===== src/rtl/multi_digit_led_driver_if.sv =====
// -----------------------------------------------------------------------------
// multi_digit_led_driver_if
//   Bundles the data-load handshake and the display pins of the multi-digit
//   seven-segment driver.
//
//   Load handshake: the requester drives data_in/dp_in/blank_in and raises
//   load for one cycle; the values are taken on that clk edge with no
//   back-pressure, so load is always accepted. A later load before the
//   display picks the values up simply replaces them. load_ack pulses for
//   one cycle, together with frame_done, when the most recently loaded
//   values become the ones the display shows.
//
//   Signals:
//     data_in    [4*NUM_DIGITS] hex nibbles, digit k = bits [4k+3:4k]
//     dp_in      [NUM_DIGITS]   decimal point per digit, 1 = lit
//     blank_in   [NUM_DIGITS]   1 = digit dark
//     load                      one-cycle capture request
//     load_ack                  one-cycle pulse, loaded values now visible
//     frame_done                one-cycle pulse after the last digit slot
//     an         [NUM_DIGITS]   anodes, active low
//     seg        [7]            {a,b,c,d,e,f,g}, active low
//     dp                        decimal point, active low
//
//   Modports: master = data source / board side, slave = the driver.
// -----------------------------------------------------------------------------
interface multi_digit_led_driver_if #(
  parameter int NUM_DIGITS = 4
);
  logic [4*NUM_DIGITS-1:0] data_in;
  logic [NUM_DIGITS-1:0]   dp_in;
  logic [NUM_DIGITS-1:0]   blank_in;
  logic                    load;
  logic                    load_ack;
  logic                    frame_done;
  logic [NUM_DIGITS-1:0]   an;
  logic [6:0]              seg;
  logic                    dp;

  modport master (
    output data_in, dp_in, blank_in, load,
    input  load_ack, frame_done, an, seg, dp
  );

  modport slave (
    input  data_in, dp_in, blank_in, load,
    output load_ack, frame_done, an, seg, dp
  );
endinterface


===== src/rtl/multi_digit_led_driver.sv =====
// -----------------------------------------------------------------------------
// multi_digit_led_driver
//   Time-multiplexed driver for an N-digit common-anode seven-segment display.
//   A clock-enable style slot counter divides the system clock into digit
//   slots; each slot starts with BLANK_CYCLES of all-anodes-off to stop
//   ghosting. New digit values are staged on load and only copied into the
//   displayed (shadow) copy at the frame boundary, so a frame never tears.
//
//   Parameters:
//     NUM_DIGITS   digits scanned, 2..8
//     TICK_DIV     clk cycles per digit slot, >= 2
//     BLANK_CYCLES cycles at slot start with anodes off, < TICK_DIV
//
//   Ports:
//     clk    system clock
//     reset  synchronous, active-high reset
//     bus    multi_digit_led_driver_if.slave (load handshake + display pins)
//
//   Optional build macro LEADING_ZERO_BLANK_EN: when defined, leading zero
//   digits (nibble 0 and dp 0 for the digit and every more-significant one)
//   are darkened; digit 0 always shows.
// -----------------------------------------------------------------------------
module multi_digit_led_driver #(
  parameter int NUM_DIGITS   = 4,
  parameter int TICK_DIV     = 20000,
  parameter int BLANK_CYCLES = 200
) (
  input  logic                       clk,
  input  logic                       reset,
  multi_digit_led_driver_if.slave    bus
);

  localparam int CW = $clog2(TICK_DIV);
  localparam int IW = $clog2(NUM_DIGITS);
  localparam int DW = 4 * NUM_DIGITS;

  localparam logic [CW-1:0] CNT_LAST  = CW'(TICK_DIV - 1);
  localparam logic [IW-1:0] IDX_LAST  = IW'(NUM_DIGITS - 1);

  logic [CW-1:0]         cnt;
  logic [IW-1:0]         idx;

  logic [DW-1:0]         stage_data;
  logic [NUM_DIGITS-1:0] stage_dp;
  logic [NUM_DIGITS-1:0] stage_blank;
  logic                  pending;

  logic [DW-1:0]         shadow_data;
  logic [NUM_DIGITS-1:0] shadow_dp;
  // Effective blanking: blank_in plus any leading-zero suppression.
  logic [NUM_DIGITS-1:0] shadow_blank;

  logic                  boundary;
  logic                  in_blank;

  logic [DW-1:0]         src_data;
  logic [NUM_DIGITS-1:0] src_dp;
  logic [NUM_DIGITS-1:0] src_blank;
  logic [NUM_DIGITS-1:0] lz_mask;

  logic [3:0]            cur_nibble;

  assign boundary = (cnt == CNT_LAST) && (idx == IDX_LAST);

  // Anti-ghosting window at the start of each slot. A zero-length window
  // gets its own branch so no always-false compare is elaborated.
  generate
    if (BLANK_CYCLES == 0) begin : g_no_blank
      assign in_blank = 1'b0;
    end else begin : g_blank
      localparam logic [CW-1:0] BLANK_END = CW'(BLANK_CYCLES);
      assign in_blank = (cnt < BLANK_END);
    end
  endgenerate

  // A load on the boundary cycle itself bypasses staging.
  always_comb begin
    src_data  = stage_data;
    src_dp    = stage_dp;
    src_blank = stage_blank;
    if (bus.load) begin
      src_data  = bus.data_in;
      src_dp    = bus.dp_in;
      src_blank = bus.blank_in;
    end
  end

`ifdef LEADING_ZERO_BLANK_EN
  logic all_zero;

  // Walk from the most-significant digit down; a digit is suppressed while
  // it and everything above it is a zero nibble with no decimal point.
  always_comb begin
    lz_mask  = '0;
    all_zero = 1'b1;
    for (int k = NUM_DIGITS - 1; k >= 1; k--) begin
      all_zero   = all_zero && (src_data[4*k +: 4] == 4'h0) && !src_dp[k];
      lz_mask[k] = all_zero;
    end
  end
`else
  assign lz_mask = '0;
`endif

  // Slot counter, digit index and the frame-synchronous load handshake.
  always_ff @(posedge clk) begin
    if (reset) begin
      cnt            <= '0;
      idx            <= '0;
      pending        <= 1'b0;
      stage_data     <= '0;
      stage_dp       <= '0;
      stage_blank    <= '0;
      shadow_data    <= '0;
      shadow_dp      <= '0;
      shadow_blank   <= '0;
      bus.load_ack   <= 1'b0;
      bus.frame_done <= 1'b0;
    end else begin
      if (cnt == CNT_LAST) begin
        cnt <= '0;
        idx <= (idx == IDX_LAST) ? '0 : idx + 1'b1;
      end else begin
        cnt <= cnt + 1'b1;
      end

      bus.frame_done <= boundary;
      bus.load_ack   <= boundary && (pending || bus.load);

      if (boundary) begin
        if (pending || bus.load) begin
          shadow_data  <= src_data;
          shadow_dp    <= src_dp;
          shadow_blank <= src_blank | lz_mask;
        end
        pending <= 1'b0;
      end else if (bus.load) begin
        stage_data  <= bus.data_in;
        stage_dp    <= bus.dp_in;
        stage_blank <= bus.blank_in;
        pending     <= 1'b1;
      end
    end
  end

  function automatic logic [6:0] decode(input logic [3:0] v);
    case (v)
      4'h0:    decode = 7'b0000001;
      4'h1:    decode = 7'b1001111;
      4'h2:    decode = 7'b0010010;
      4'h3:    decode = 7'b0000110;
      4'h4:    decode = 7'b1001100;
      4'h5:    decode = 7'b0100100;
      4'h6:    decode = 7'b0100000;
      4'h7:    decode = 7'b0001111;
      4'h8:    decode = 7'b0000000;
      4'h9:    decode = 7'b0000100;
      4'hA:    decode = 7'b0001000;
      4'hB:    decode = 7'b1100000;
      4'hC:    decode = 7'b0110001;
      4'hD:    decode = 7'b1000010;
      4'hE:    decode = 7'b0110000;
      default: decode = 7'b0111000;
    endcase
  endfunction

  assign cur_nibble = shadow_data[{idx, 2'b00} +: 4];

  // Pin drive, registered one cycle behind the counter/index state. Only
  // the current digit's anode can be low, so at most one is ever on.
  always_ff @(posedge clk) begin
    if (reset) begin
      bus.an  <= '1;
      bus.seg <= 7'b1111111;
      bus.dp  <= 1'b1;
    end else if (in_blank || shadow_blank[idx]) begin
      bus.an  <= '1;
      bus.seg <= 7'b1111111;
      bus.dp  <= 1'b1;
    end else begin
      bus.an  <= ~(NUM_DIGITS'(1) << idx);
      bus.seg <= decode(cur_nibble);
      bus.dp  <= ~shadow_dp[idx];
    end
  end

endmodule


===== src/flat_wrapper.sv =====
// flat-port wrapper written by rule: the top's interface ports become plain ports
module multi_digit_led_driver_flat 
#(
  parameter int NUM_DIGITS   = 4,
  parameter int TICK_DIV     = 20000,
  parameter int BLANK_CYCLES = 200
)
  (clk, reset, bus_data_in, bus_dp_in, bus_blank_in, bus_load, bus_load_ack, bus_frame_done, bus_an, bus_seg, bus_dp);
  multi_digit_led_driver_if #(.NUM_DIGITS(NUM_DIGITS)) bus_i ();
  input  logic clk;
  input  logic reset;
  input wire logic [$bits(bus_i.data_in)-1:0] bus_data_in;
  input wire logic [$bits(bus_i.dp_in)-1:0] bus_dp_in;
  input wire logic [$bits(bus_i.blank_in)-1:0] bus_blank_in;
  input wire logic [$bits(bus_i.load)-1:0] bus_load;
  output wire logic [$bits(bus_i.load_ack)-1:0] bus_load_ack;
  output wire logic [$bits(bus_i.frame_done)-1:0] bus_frame_done;
  output wire logic [$bits(bus_i.an)-1:0] bus_an;
  output wire logic [$bits(bus_i.seg)-1:0] bus_seg;
  output wire logic [$bits(bus_i.dp)-1:0] bus_dp;
  assign bus_i.data_in = bus_data_in;
  assign bus_i.dp_in = bus_dp_in;
  assign bus_i.blank_in = bus_blank_in;
  assign bus_i.load = bus_load;
  assign bus_load_ack = bus_i.load_ack;
  assign bus_frame_done = bus_i.frame_done;
  assign bus_an = bus_i.an;
  assign bus_seg = bus_i.seg;
  assign bus_dp = bus_i.dp;
  multi_digit_led_driver #(.NUM_DIGITS(NUM_DIGITS), .TICK_DIV(TICK_DIV), .BLANK_CYCLES(BLANK_CYCLES)) u_core (.clk(clk), .reset(reset), .bus(bus_i));
endmodule

===== config.mk =====
export PLATFORM = ihp-sg13g2
export DESIGN_NAME = multi_digit_led_driver_flat
export DESIGN_NICKNAME = d
export VERILOG_FILES = /design/src/rtl/multi_digit_led_driver_if.sv /design/src/rtl/multi_digit_led_driver.sv /design/src/flat_wrapper.sv
export SDC_FILE = /design/constraint.sdc
export NUM_CORES = 1
export LEC_CHECK = 0
export BUFFER_PORTS_ARGS = -buffer_cell sg13g2_buf_2
export CORE_ASPECT_RATIO = 1.1
export CORE_MARGIN = 20
export CORE_UTILIZATION = 40
export CTS_CLUSTER_SIZE = 4
export DETAILED_ROUTE_END_ITERATION = 8
export PLACE_DENSITY = 0.7
export SYNTH_ARGS = -nofsm -noshare
export SYNTH_HDL_FRONTEND = slang
export SYNTH_SLANG_ARGS = --single-unit

===== constraint.sdc =====
create_clock -name clk -period 4.4 [get_ports clk]
set_clock_uncertainty 0.2 [all_clocks]
set_input_delay 0.88 -clock clk [delete_from_list [all_inputs] [get_ports clk]]
set_output_delay 0.88 -clock clk [all_outputs]
set_load 0.02 [all_outputs]

==> results of run 1 <==
## cell usage in the layout (no fill, tap or decap), types with 13 or more instances in the layout
cell type / n
dfrbpq_1: 80
tiehi: 80
nor2_1: 55
nor2b_1: 52
mux2_1: 49
buf_2: 40
buf_1: 32
nor2_2: 21
nor3_2: 20
buf_16: 16
nand2_1: 15
nand3_1: 13
## stage by stage
step	hold slack [ns]	cell area [µm²]	worst slack, ns	cells	util
finish	0.107	9340	2.36	547	0.506
global route	0.133	9340	2.21	547	0.506
CTS	0.113	9340	2.35	547	0.506
detailed placement	0.107	8590	2.08	530	0.465
global placement	0.103	8590	2.16	530	0.465
floorplan	0.0795	8310	2.42	490	-
## flip-flops by register name, indices dropped and copies added, names as in the netlist
register	count
u_core.bus.an	4
u_core.idx	2
u_core.shadow_dp	4
u_core.shadow_data	16
u_core.bus.dp	1
u_core.bus.load_ack	1
u_core.pending	1
u_core.stage_blank	4
u_core.shadow_blank	4
u_core.bus.frame_done	1
u_core.bus.seg	7
u_core.stage_dp	4
u_core.stage_data	16
u_core.cnt	15
## worst paths after layout
check                                   start                endpoint  slack [ns]  cells past startpoint
worst max register to register  u_core.cnt[0]  u_core.shadow_data[15]        2.36                      7
worst min-delay path            u_core.idx[1]        u_core.bus.an[2]        0.11                      1
worst min register to register  u_core.idx[1]        u_core.bus.an[2]        0.11                      1
worst max-delay path            u_core.cnt[0]  u_core.shadow_data[15]        2.36                      7
## Yosys cell counts (3+ instances only)
library cell / n
and2_1: 10
buf_1: 23
buf_2: 4
buf_8: 5
dfrbpq_1: 80
inv_1: 4
mux2_1: 49
mux4_1: 5
nand2_1: 15
nand2b_1: 6
nand3_1: 13
nand4_1: 3
nor2_1: 55
nor2_2: 21
nor2b_1: 52
nor3_1: 8
nor3_2: 20
o21ai_1: 6
xnor2_1: 7
xor2_1: 10
## power by group through the flow
stage | sequential, W | combinational (W) | clock [W]
5_1_grt | 0.000993 | 0.0000834 | 0.000808
4_1_cts | 0.000992 | 0.0000746 | 0.000780
3_3_place_gp | 0.00100 | 0.0000726 | 0
3_5_place_dp | 0.00100 | 0.0000742 | 0
6_report | 0.000992 | 0.0000748 | 0.000766
2_1_floorplan | 0.000999 | 0.0000580 | 0
## kinds of logic (layout without fill, tap and decap cells)
| group | count (synthesis) | count (layout) | share of synthesized area |
|---|---|---|---|
| DFF | 80 | 80 | 0.506 |
| AOI/OAI and AO/OA | 10 | 10 | 0.0134 |
| other | 1 | 80 | 0.000938 |
| buffers and inverters | 36 | 93 | 0.0443 |
| muxes | 54 | 54 | 0.140 |
| xor gates and xnor gates | 17 | 17 | 0.0319 |
| and+or+nand+nor | 213 | 213 | 0.264 |
## area by class of cell
cell class | instances | share of cell area
Clock buffer | 17 | 0.0803
Inverter | 4 | 0.00233
Multi-Input combinational cell | 294 | 0.372
Sequential cell | 80 | 0.420
Tie cell | 80 | 0.0622
Timing Repair Buffer | 72 | 0.0638
## critical path, stage by stage (launching register included)
cell      delay [ns]
dfrbpq_1        0.22
and4_1          0.22
nand4_1         0.30
nor4_2          0.25
buf_1           0.26
buf_1           0.25
nor2_1          0.08
nor3_1          0.12
## layer usage
layer | share of wire | track usage | up-vias | wire length [µm]
Metal1 | - | - | 1627 | -
Metal2 | 0.55 | 0.134 | 1248 | 6520
Metal3 | 0.44 | 0.0863 | 20 | 5240
Metal4 | 0.0078 | 0.000993 | 0 | 92
Metal5 | 0 | 0 | - | 0
==> flow_summary.json, run 1 <==
{
  "violations": "max-fanout violations",
  "postRouteAntennaNets": 0,
  "critPathKind": "reg -> reg",
  "finalPower_w": 0.00183,
  "final-seq-area_mm2": 0.00392,
  "synthToLayoutAreaGrowth_pct": 20.6,
  "finalCriticalPeriod_ns": 2.04,
  "synth_cell_type_count": 33,
  "grt_pass1_vias": 3228,
  "fill_cells": 1062,
  "yosysWarningCount": 1,
  "grt_max_degree": 17,
  "arrival_ns": 1.99,
  "cts_sinks": 80,
  "vias_per_cell": 5.29,
  "core_mm2": 0.0185,
  "status": "complete, but fails checks",
  "internal-power_w": 0.00157,
  "worstPathMaxFanout": 8,
  "seq_power_share": 0.541,
  "vias": 2895,
  "start_util": 0.419,
  "power_density_mw_per_mm2": 196,
  "rows": 37,
  "htreeDepth": 4,
  "gp_congestion": 0.502,
  "synth_area_leaders": "dfrbpq_1, mux2_1, nor2b_1, nor2_1, nor3_2",
  "setup_tns_ns": 0,
  "cts-hold-fix-buffers": 0,
  "drv_fanout": 1,
  "dpl.hpwl_um": 9180,
  "clock.fmax_ghz": 0.489,
  "hold_viol": 0,
  "critPathRequiredTime_ns": 4.35,
  "die_h_um": 186,
  "syn_area_mm2": 0.00774,
  "clkPwrFrac": 0.418,
  "clkTransAtPathRegs_ns": 0.03,
  "synth_top_area_frac": 0.506,
  "grt-ovfl-total": 0,
  "grt_pass1_wl_um": 19500,
  "post-route-period-util": 0.465,
  "cts-resized-gates": 0,
  "totalWireLength_um": 11900,
  "track_usage": 0.0541,
  "synthFlopType": "dfrbpq_1",
  "setup_viol": 0,
  "rsz0062_at_grt": "no",
  "die-width_um": 173,
  "hold_class": "reg -> reg",
  "syn_inst": 411,
  "syn_avg_cell_area_um2": 18.8,
  "clkLatencyLatePin_ns": 0.30,
  "p_leak_nw": 619,
  "cap_violations": 0,
  "final_layout_size_suffix_gt1_frac": 0.183,
  "first_iter_violations": 100,
  "max_slew.worst_pin.slew_ns": 0.297,
  "io_buffers": 40,
  "yosysSeqAreaShare": 0.506,
  "nNetsFinal": 576,
  "drc": 0,
  "synth-seq-cells": 80,
  "max-vdd-ir-drop_mv": 6.03,
  "drt-pass1-iter-count": 4,
  "relSlewSlack": 0.882,
  "multi_input_area_mm2": 0.00347,
  "cts_tree": "done",
  "synth_top_area_cell": "dfrbpq_1",
  "antenna_cells": 0,
  "switchingPower_w": 0.000262,
  "wl_per_cell_um": 21.7,
  "cts-buffers-inserted": 17,
  "cts_max_path_buffers": 2,
  "tapCellCount": 0,
  "slew_violations": 0,
  "swShare": 0.143,
  "cts_root_buf": "buf_8",
  "cts_setup_buffers": 0,
  "io-pin-count": 41,
  "combPwrFrac": 0.041,
  "critPathLaunchType": "flip-flop",
  "end_kind": "flip-flop",
  "die_area_mm2": 0.0321,
  "antenna_found_initial": 0
}
Power figures use the tool's default switching activity.
==> run 2, diff against run 1 <==
- ABC_AREA: unset -> 1
- clock period: 4.4 -> 2 ns (I/O delays scaled with it)
==> flow_summary.json, run 2 <==
{
  "place_area_mm2": 0.00793,
  "dpl.hpwl_um": 9260,
  "crit_buf_inv": 3,
  "grt-ovfl-total": 0,
  "setup_tns_ns": 0,
  "final_common_cell": "nand2_1",
  "antenna_found_initial": 0,
  "r2r-end": "u_core.shadow_data[5]",
  "track_usage": 0.0565,
  "synthSimpleGateAreaFrac": 0.286,
  "finalCriticalPeriod_ns": 1.71,
  "slowest_stage": "nor3_2",
  "fill_cells": 985,
  "synthXorXnorAreaFrac": 0,
  "syn_avg_cell_area_um2": 15.3,
  "clkLatencyLatePin_ns": 0.34,
  "io_buffers": 40,
  "rsz0062_at_grt": "no",
  "max_stage_delay_ns": 0.24,
  "vias": 3144,
  "syn_inst": 456,
  "status": "complete, but fails checks",
  "routed-wl-metal3_um": 5300,
  "critPathLaunchType": "flip-flop",
  "cts_tree": "done",
  "crit_family": "simple AND/OR/NAND/NOR gates",
  "max-vdd-ir-drop_mv": 3.21,
  "synthFlopType": "dfrbpq_1",
  "yosysWarningCount": 1,
  "p_leak_nw": 545,
  "grt_pass1_vias": 3276,
  "end_kind": "flip-flop",
  "netlist_top_cells_count": "nand2_1, dfrbpq_1, nor2_1",
  "wl_metal2_um": 6090,
  "cts-hold-fix-buffers": 0,
  "synthToLayoutAreaGrowth_pct": 19.7,
  "vias_per_cell": 5.23,
  "swShare": 0.144,
  "power_density_mw_per_mm2": 393,
  "grt_max_degree": 17,
  "syn_area_mm2": 0.00696,
  "drt-pass1-iter-count": 4,
  "synthMuxAreaShare": 0,
  "postRouteAntennaNets": 0,
  "cts_root_buf": "buf_4",
  "die-width_um": 166,
  "drv_fanout": 1,
  "synth_top_area_frac": 0.563,
  "htreeDepth": 4,
  "worst_r2r_path_depth": 9,
  "internal-power_w": 0.00280,
  "hold_class": "in -> reg",
  "slew_violations": 0,
  "hold_viol": 0,
  "antenna_cells": 0,
  "max_slew.worst_pin.slew_ns": 0.329,
  "largestRegisters": "u_core.shadow_data x16, u_core.stage_data x16, u_core.cnt x15",
  "rrSetupSlack_ns": 0.29,
  "start_util": 0.420,
  "synth_area_leaders": "dfrbpq_1, nand2_1, nor2_1, o21ai_1, nor3_1",
  "clkPwrFrac": 0.303,
  "arrival_ns": 1.70,
  "wl_per_cell_um": 19.3,
  "layout_common_cells": "nand2_1, dfrbpq_1, tiehi",
  "switchingPower_w": 0.000471,
  "rows": 35,
  "clock.fmax_ghz": 0.586,
  "seq_power_share": 0.664,
  "final_util": 0.502,
  "io-pin-count": 41,
  "drc": 0,
  "reg2reg_from": "u_core.cnt[12]",
  "yosysSeqAreaShare": 0.563,
  "relSlewSlack": 0.869,
  "cp_cell_sequence": "nor2_1 -> inv_1 -> nor4_1 -> nand2_2 -> nor3_2 -> buf_8 -> buf_1 -> nor2_1 -> nor3_1",
  "fin_area_mm2": 0.00833,
  "synth_most_common_cell": "nand2_1",
  "cts-buffers-inserted": 17,
  "die_h_um": 178,
  "violations": "max-fanout violations",
  "cts_sinks": 80,
  "synth_comb_area_leader": "simple AND/OR/NAND/NOR gates",
  "clkTransAtPathRegs_ns": 0.03,
  "dpl_worst_slack_ns": 0.317,
  "core_mm2": 0.0166,
  "grt_pass1_wl_um": 19300,
  "crit_path_frequent_cell": "nor2_1",
  "cp-endpoint": "u_core.shadow_data[5]",
  "path_depth": 9,
  "cap_violations": 0,
  "final_layout_size_suffix_gt1_frac": 0.111,
  "cp-startpoint": "u_core.cnt[12]",
  "combPwrFrac": 0.032,
  "synth_top_area_cell": "dfrbpq_1",
  "post-route-period-util": 0.854,
  "synth-compound-area-share": 0.0858,
  "synth_cell_type_count": 25,
  "critPathRequiredTime_ns": 2.00,
  "gp_congestion": 0.507,
  "critPathKind": "reg -> reg",
  "synth-seq-cells": 80,
  "worstPathMaxFanout": 8,
  "setup_ws_ns": 0.293,
  "metal4_length_um": 227,
  "nNetsFinal": 630,
  "cts-resized-gates": 0,
  "cts_max_path_buffers": 2,
  "first_iter_violations": 123,
  "cts_setup_buffers": 0,
  "totalWireLength_um": 11600,
  "setup_viol": 0,
  "tapCellCount": 0,
  "die_area_mm2": 0.0296
}
## run 2: cell families (layout without fill, tap and decap cells)
family | Yosys count | count (layout)
AND/OR/NAND/NOR | 243 | 243
flip-flops | 80 | 80
buffers and inverters | 67 | 133
AO/OA/AOI/OAI | 65 | 65
other | 1 | 80
## run 2: layout make-up
class                           count  area [µm²]  area share
Multi-Input combinational cell    308        2590       0.311
Inverter                           49         270      0.0325
Tie cell                           80         581      0.0697
Clock buffer                       17         392      0.0471
Timing Repair Buffer               67         577      0.0693
Sequential cell                    80        3920       0.471
## run 2: metal layers
metal	GRT usage	share of wire
Metal2	0.139	0.52
Metal5	0	0
Metal3	0.0932	0.46
Metal4	0	0.020
## run 2: worst min path at each step
stage                             start                    end  slack, ns  depth (start not counted)
after floorplan           u_core.cnt[0]          u_core.cnt[0]       0.06                          1
after global placement    u_core.cnt[0]          u_core.cnt[0]       0.07                          1
after detailed placement  u_core.cnt[0]          u_core.cnt[0]       0.08                          1
after CTS                         reset  u_core.bus.frame_done       0.04                          2
after global routing              reset  u_core.bus.frame_done       0.04                          2
final                             reset  u_core.bus.frame_done       0.06                          2
## run 2: worst register-to-register path: stages (launching register included)
cell and delay (ns):
dfrbpq_1 0.21, nor2_1 0.08, inv_1 0.05, nor4_1 0.20
nand2_2 0.12, nor3_2 0.25, buf_8 0.16, buf_1 0.14
nor2_1 0.06, nor3_1 0.11
## run 2: power by group through the flow
stage,sequential [W],clock (W),combinational (W)
2_1_floorplan,0.00219,0,0.0000680
3_3_place_gp,0.00219,0,0.000102
3_5_place_dp,0.00220,0,0.000105
4_1_cts,0.00217,0.00103,0.000105
5_1_grt,0.00217,0.00108,0.000123
6_report,0.00217,0.000994,0.000106
## run 2: stage by stage
stage          instances  power, W  hold slack, ns
2_1_floorplan        535   0.00226          0.0586
6_report             601   0.00327          0.0569
3_3_place_gp         584   0.00230          0.0702
4_1_cts              601   0.00331          0.0391
5_1_grt              601   0.00338          0.0436
3_5_place_dp         584   0.00230          0.0794
==> run 3, diff against run 2 <==
- CELL_PAD_IN_SITES_DETAIL_PLACEMENT: unset -> 1
- CELL_PAD_IN_SITES_GLOBAL_PLACEMENT: unset -> 1
- PLACE_DENSITY: 0.7 -> 0.83
- clock period: 2 -> 1.6 ns (I/O delays scaled with it)
==> flow_summary.json, run 3 (synthesized netlist as in run 2, its figures left out) <==
{
  "swShare": 0.153,
  "gp_congestion": 0.503,
  "track_usage": 0.0644,
  "max_stage_delay_ns": 0.22,
  "critPathKind": "reg -> reg",
  "cts_sinks": 80,
  "multi_input_area_mm2": 0.00272,
  "clkPwrFrac": 0.308,
  "hold_class": "in -> reg",
  "wl_metal2_um": 8200,
  "crit_path_frequent_cell": "buf_2",
  "min-delay-start": "bus_data_in[2]",
  "final_layout_size_suffix_gt1_frac": 0.197,
  "violations": "max-fanout violations",
  "crit_buf_inv": 3,
  "wl_per_cell_um": 22.4,
  "metal4_length_um": 220,
  "drv_fanout": 1,
  "core_mm2": 0.0166,
  "worst_r2r_path_depth": 9,
  "combPwrFrac": 0.036,
  "die_h_um": 178,
  "first_iter_violations": 143,
  "internal-power_w": 0.00351,
  "io_buffers": 40,
  "layout_common_cells": "tiehi, dfrbpq_1, nand2_1",
  "seq_power_share": 0.656,
  "setup_viol": 0,
  "finalPower_w": 0.00415,
  "cts_tree": "done",
  "path_depth": 9,
  "totalWireLength_um": 14200,
  "status": "complete, but fails checks",
  "stdcell_count": 633,
  "io-pin-count": 41,
  "grt_pass1_vias": 3466,
  "grt-ovfl-total": 0,
  "crit_family": "simple AND/OR/NAND/NOR gates",
  "slew_violations": 0,
  "drc": 0,
  "grt_pass1_wl_um": 21700,
  "max-vdd-ir-drop_mv": 10.6,
  "dp.cells": 598,
  "nNetsFinal": 662,
  "final_common_cell": "tiehi",
  "cap_violations": 0,
  "vias": 3353,
  "slowest_stage": "dfrbpq_1",
  "largestRegisters": "u_core.shadow_data x16, u_core.stage_data x16, u_core.cnt x15",
  "tapCellCount": 0,
  "start_util": 0.420,
  "rrSetupSlack_ns": 0.04,
  "power_density_mw_per_mm2": 465,
  "clock.fmax_ghz": 0.639,
  "die-width_um": 166,
  "setup_ws_ns": 0.0360,
  "hold_depth": 5,
  "rows": 35,
  "drt-pass1-iter-count": 4,
  "grt_max_degree": 17,
  "arrival_ns": 1.59,
  "vias_per_cell": 5.30,
  "die_area_mm2": 0.0296,
  "clkLatencyLatePin_ns": 0.34,
  "cp_cell_sequence": "nor2_1 -> inv_1 -> nor4_2 -> nand2_2 -> nor3_2 -> buf_2 -> buf_2 -> and2_1 -> nor3_1",
  "relSlewSlack": 0.903,
  "synthToLayoutAreaGrowth_pct": 28.2,
  "setup_tns_ns": 0,
  "post-route-period-util": 0.978,
  "clkTransAtPathRegs_ns": 0.03,
  "antenna_found_initial": 0,
  "critPathLaunchType": "flip-flop",
  "max_slew.worst_pin.slew_ns": 0.242,
  "p_leak_nw": 455,
  "reg2reg_from": "u_core.cnt[12]",
  "htreeDepth": 4,
  "cts_root_buf": "buf_4",
  "fill_cells": 1172,
  "final-seq-area_mm2": 0.00393,
  "cp-startpoint": "u_core.cnt[12]",
  "switchingPower_w": 0.000636,
  "antenna_cells": 0,
  "worstPathMaxFanout": 5,
  "end_kind": "flip-flop",
  "dpl_worst_slack_ns": -0.0457,
  "postRouteAntennaNets": 0,
  "dpl.hpwl_um": 10700,
  "critPathRequiredTime_ns": 1.62,
  "rsz0062_at_grt": "yes",
  "finalCriticalPeriod_ns": 1.56,
  "cts-buffers-inserted": 17,
  "hold_viol": 0,
  "cts_max_path_buffers": 2,
  "routed-wl-metal3_um": 5740
}
run 3: changes by cell type in the layout (fill, tap and decap cells not counted), moves of 2 or more:
cell      before  now
buf_1         25   34
buf_2         41   52
buf_4          1    3
buf_8         17   25
dfrbpq_1      80   76
dfrbpq_2       0    4
inv_1         47   45
inv_4          0    2
nand2_1       85   70
nand2_2        1   16
nor2_1        61   53
nor2_2         0    8
nor3_1        36   32
nor3_2         3    7
run 3: stage by stage:
step,instance area (µm²),util,hold WS [ns]
floorplan,7530,-,0.0586
global placement,8070,0.487,0.0690
detailed placement,8070,0.487,0.0799
CTS,8500,0.513,0.0574
global route,8920,0.538,0.0543
finish,8920,0.538,0.0704
run 3: worst paths after layout:
check / endpoint
max: u_core.shadow_dp[1]
min: u_core.stage_data[2]
max reg2reg: u_core.shadow_dp[1]
min reg2reg: u_core.cnt[0]
run 3: power groups by stage:
stage | combinational, W | clock [W] | sequential (W)
after floorplan | 0.0000850 | 0 | 0.00274
after global placement | 0.000133 | 0 | 0.00274
after detailed placement | 0.000139 | 0 | 0.00275
after CTS | 0.000141 | 0.00131 | 0.00272
after global routing | 0.000171 | 0.00138 | 0.00272
final | 0.000150 | 0.00128 | 0.00272
run 3: per-layer routing:
layer | track usage | share of wire
Metal5 | 0 | 0
Metal4 | 0.00188 | 0.016
Metal3 | 0.0947 | 0.41
Metal2 | 0.172 | 0.58
run 3: worst min-delay path: stages:
cell and delay [ns]:
buf_2 0.06, nand2_1 0.03, inv_1 0.03, a21oi_1 0.06, o21ai_1 0.07
run 3: what timing repair did:
| item | 4_1_cts | 5_1_grt |
|---|---|---|
| hold buffers | 1 | 0 |
| pin swaps | 1 | 15 |
| gates cloned | 0 | 0 |
| setup endpoints to repair | 29 | 62 |
| hold endpoints to repair | 1 | 0 |
| gates resized for setup | 2 | 64 |
| setup buffers | 2 | 15 |
run 3: cell type report:
type,instances,area share
repair buffers,99,0.115
inverters,49,0.0315
clock buffers,17,0.0439
flip-flops and latches,80,0.440
tie cells,80,0.0651
multi-input cells,308,0.305
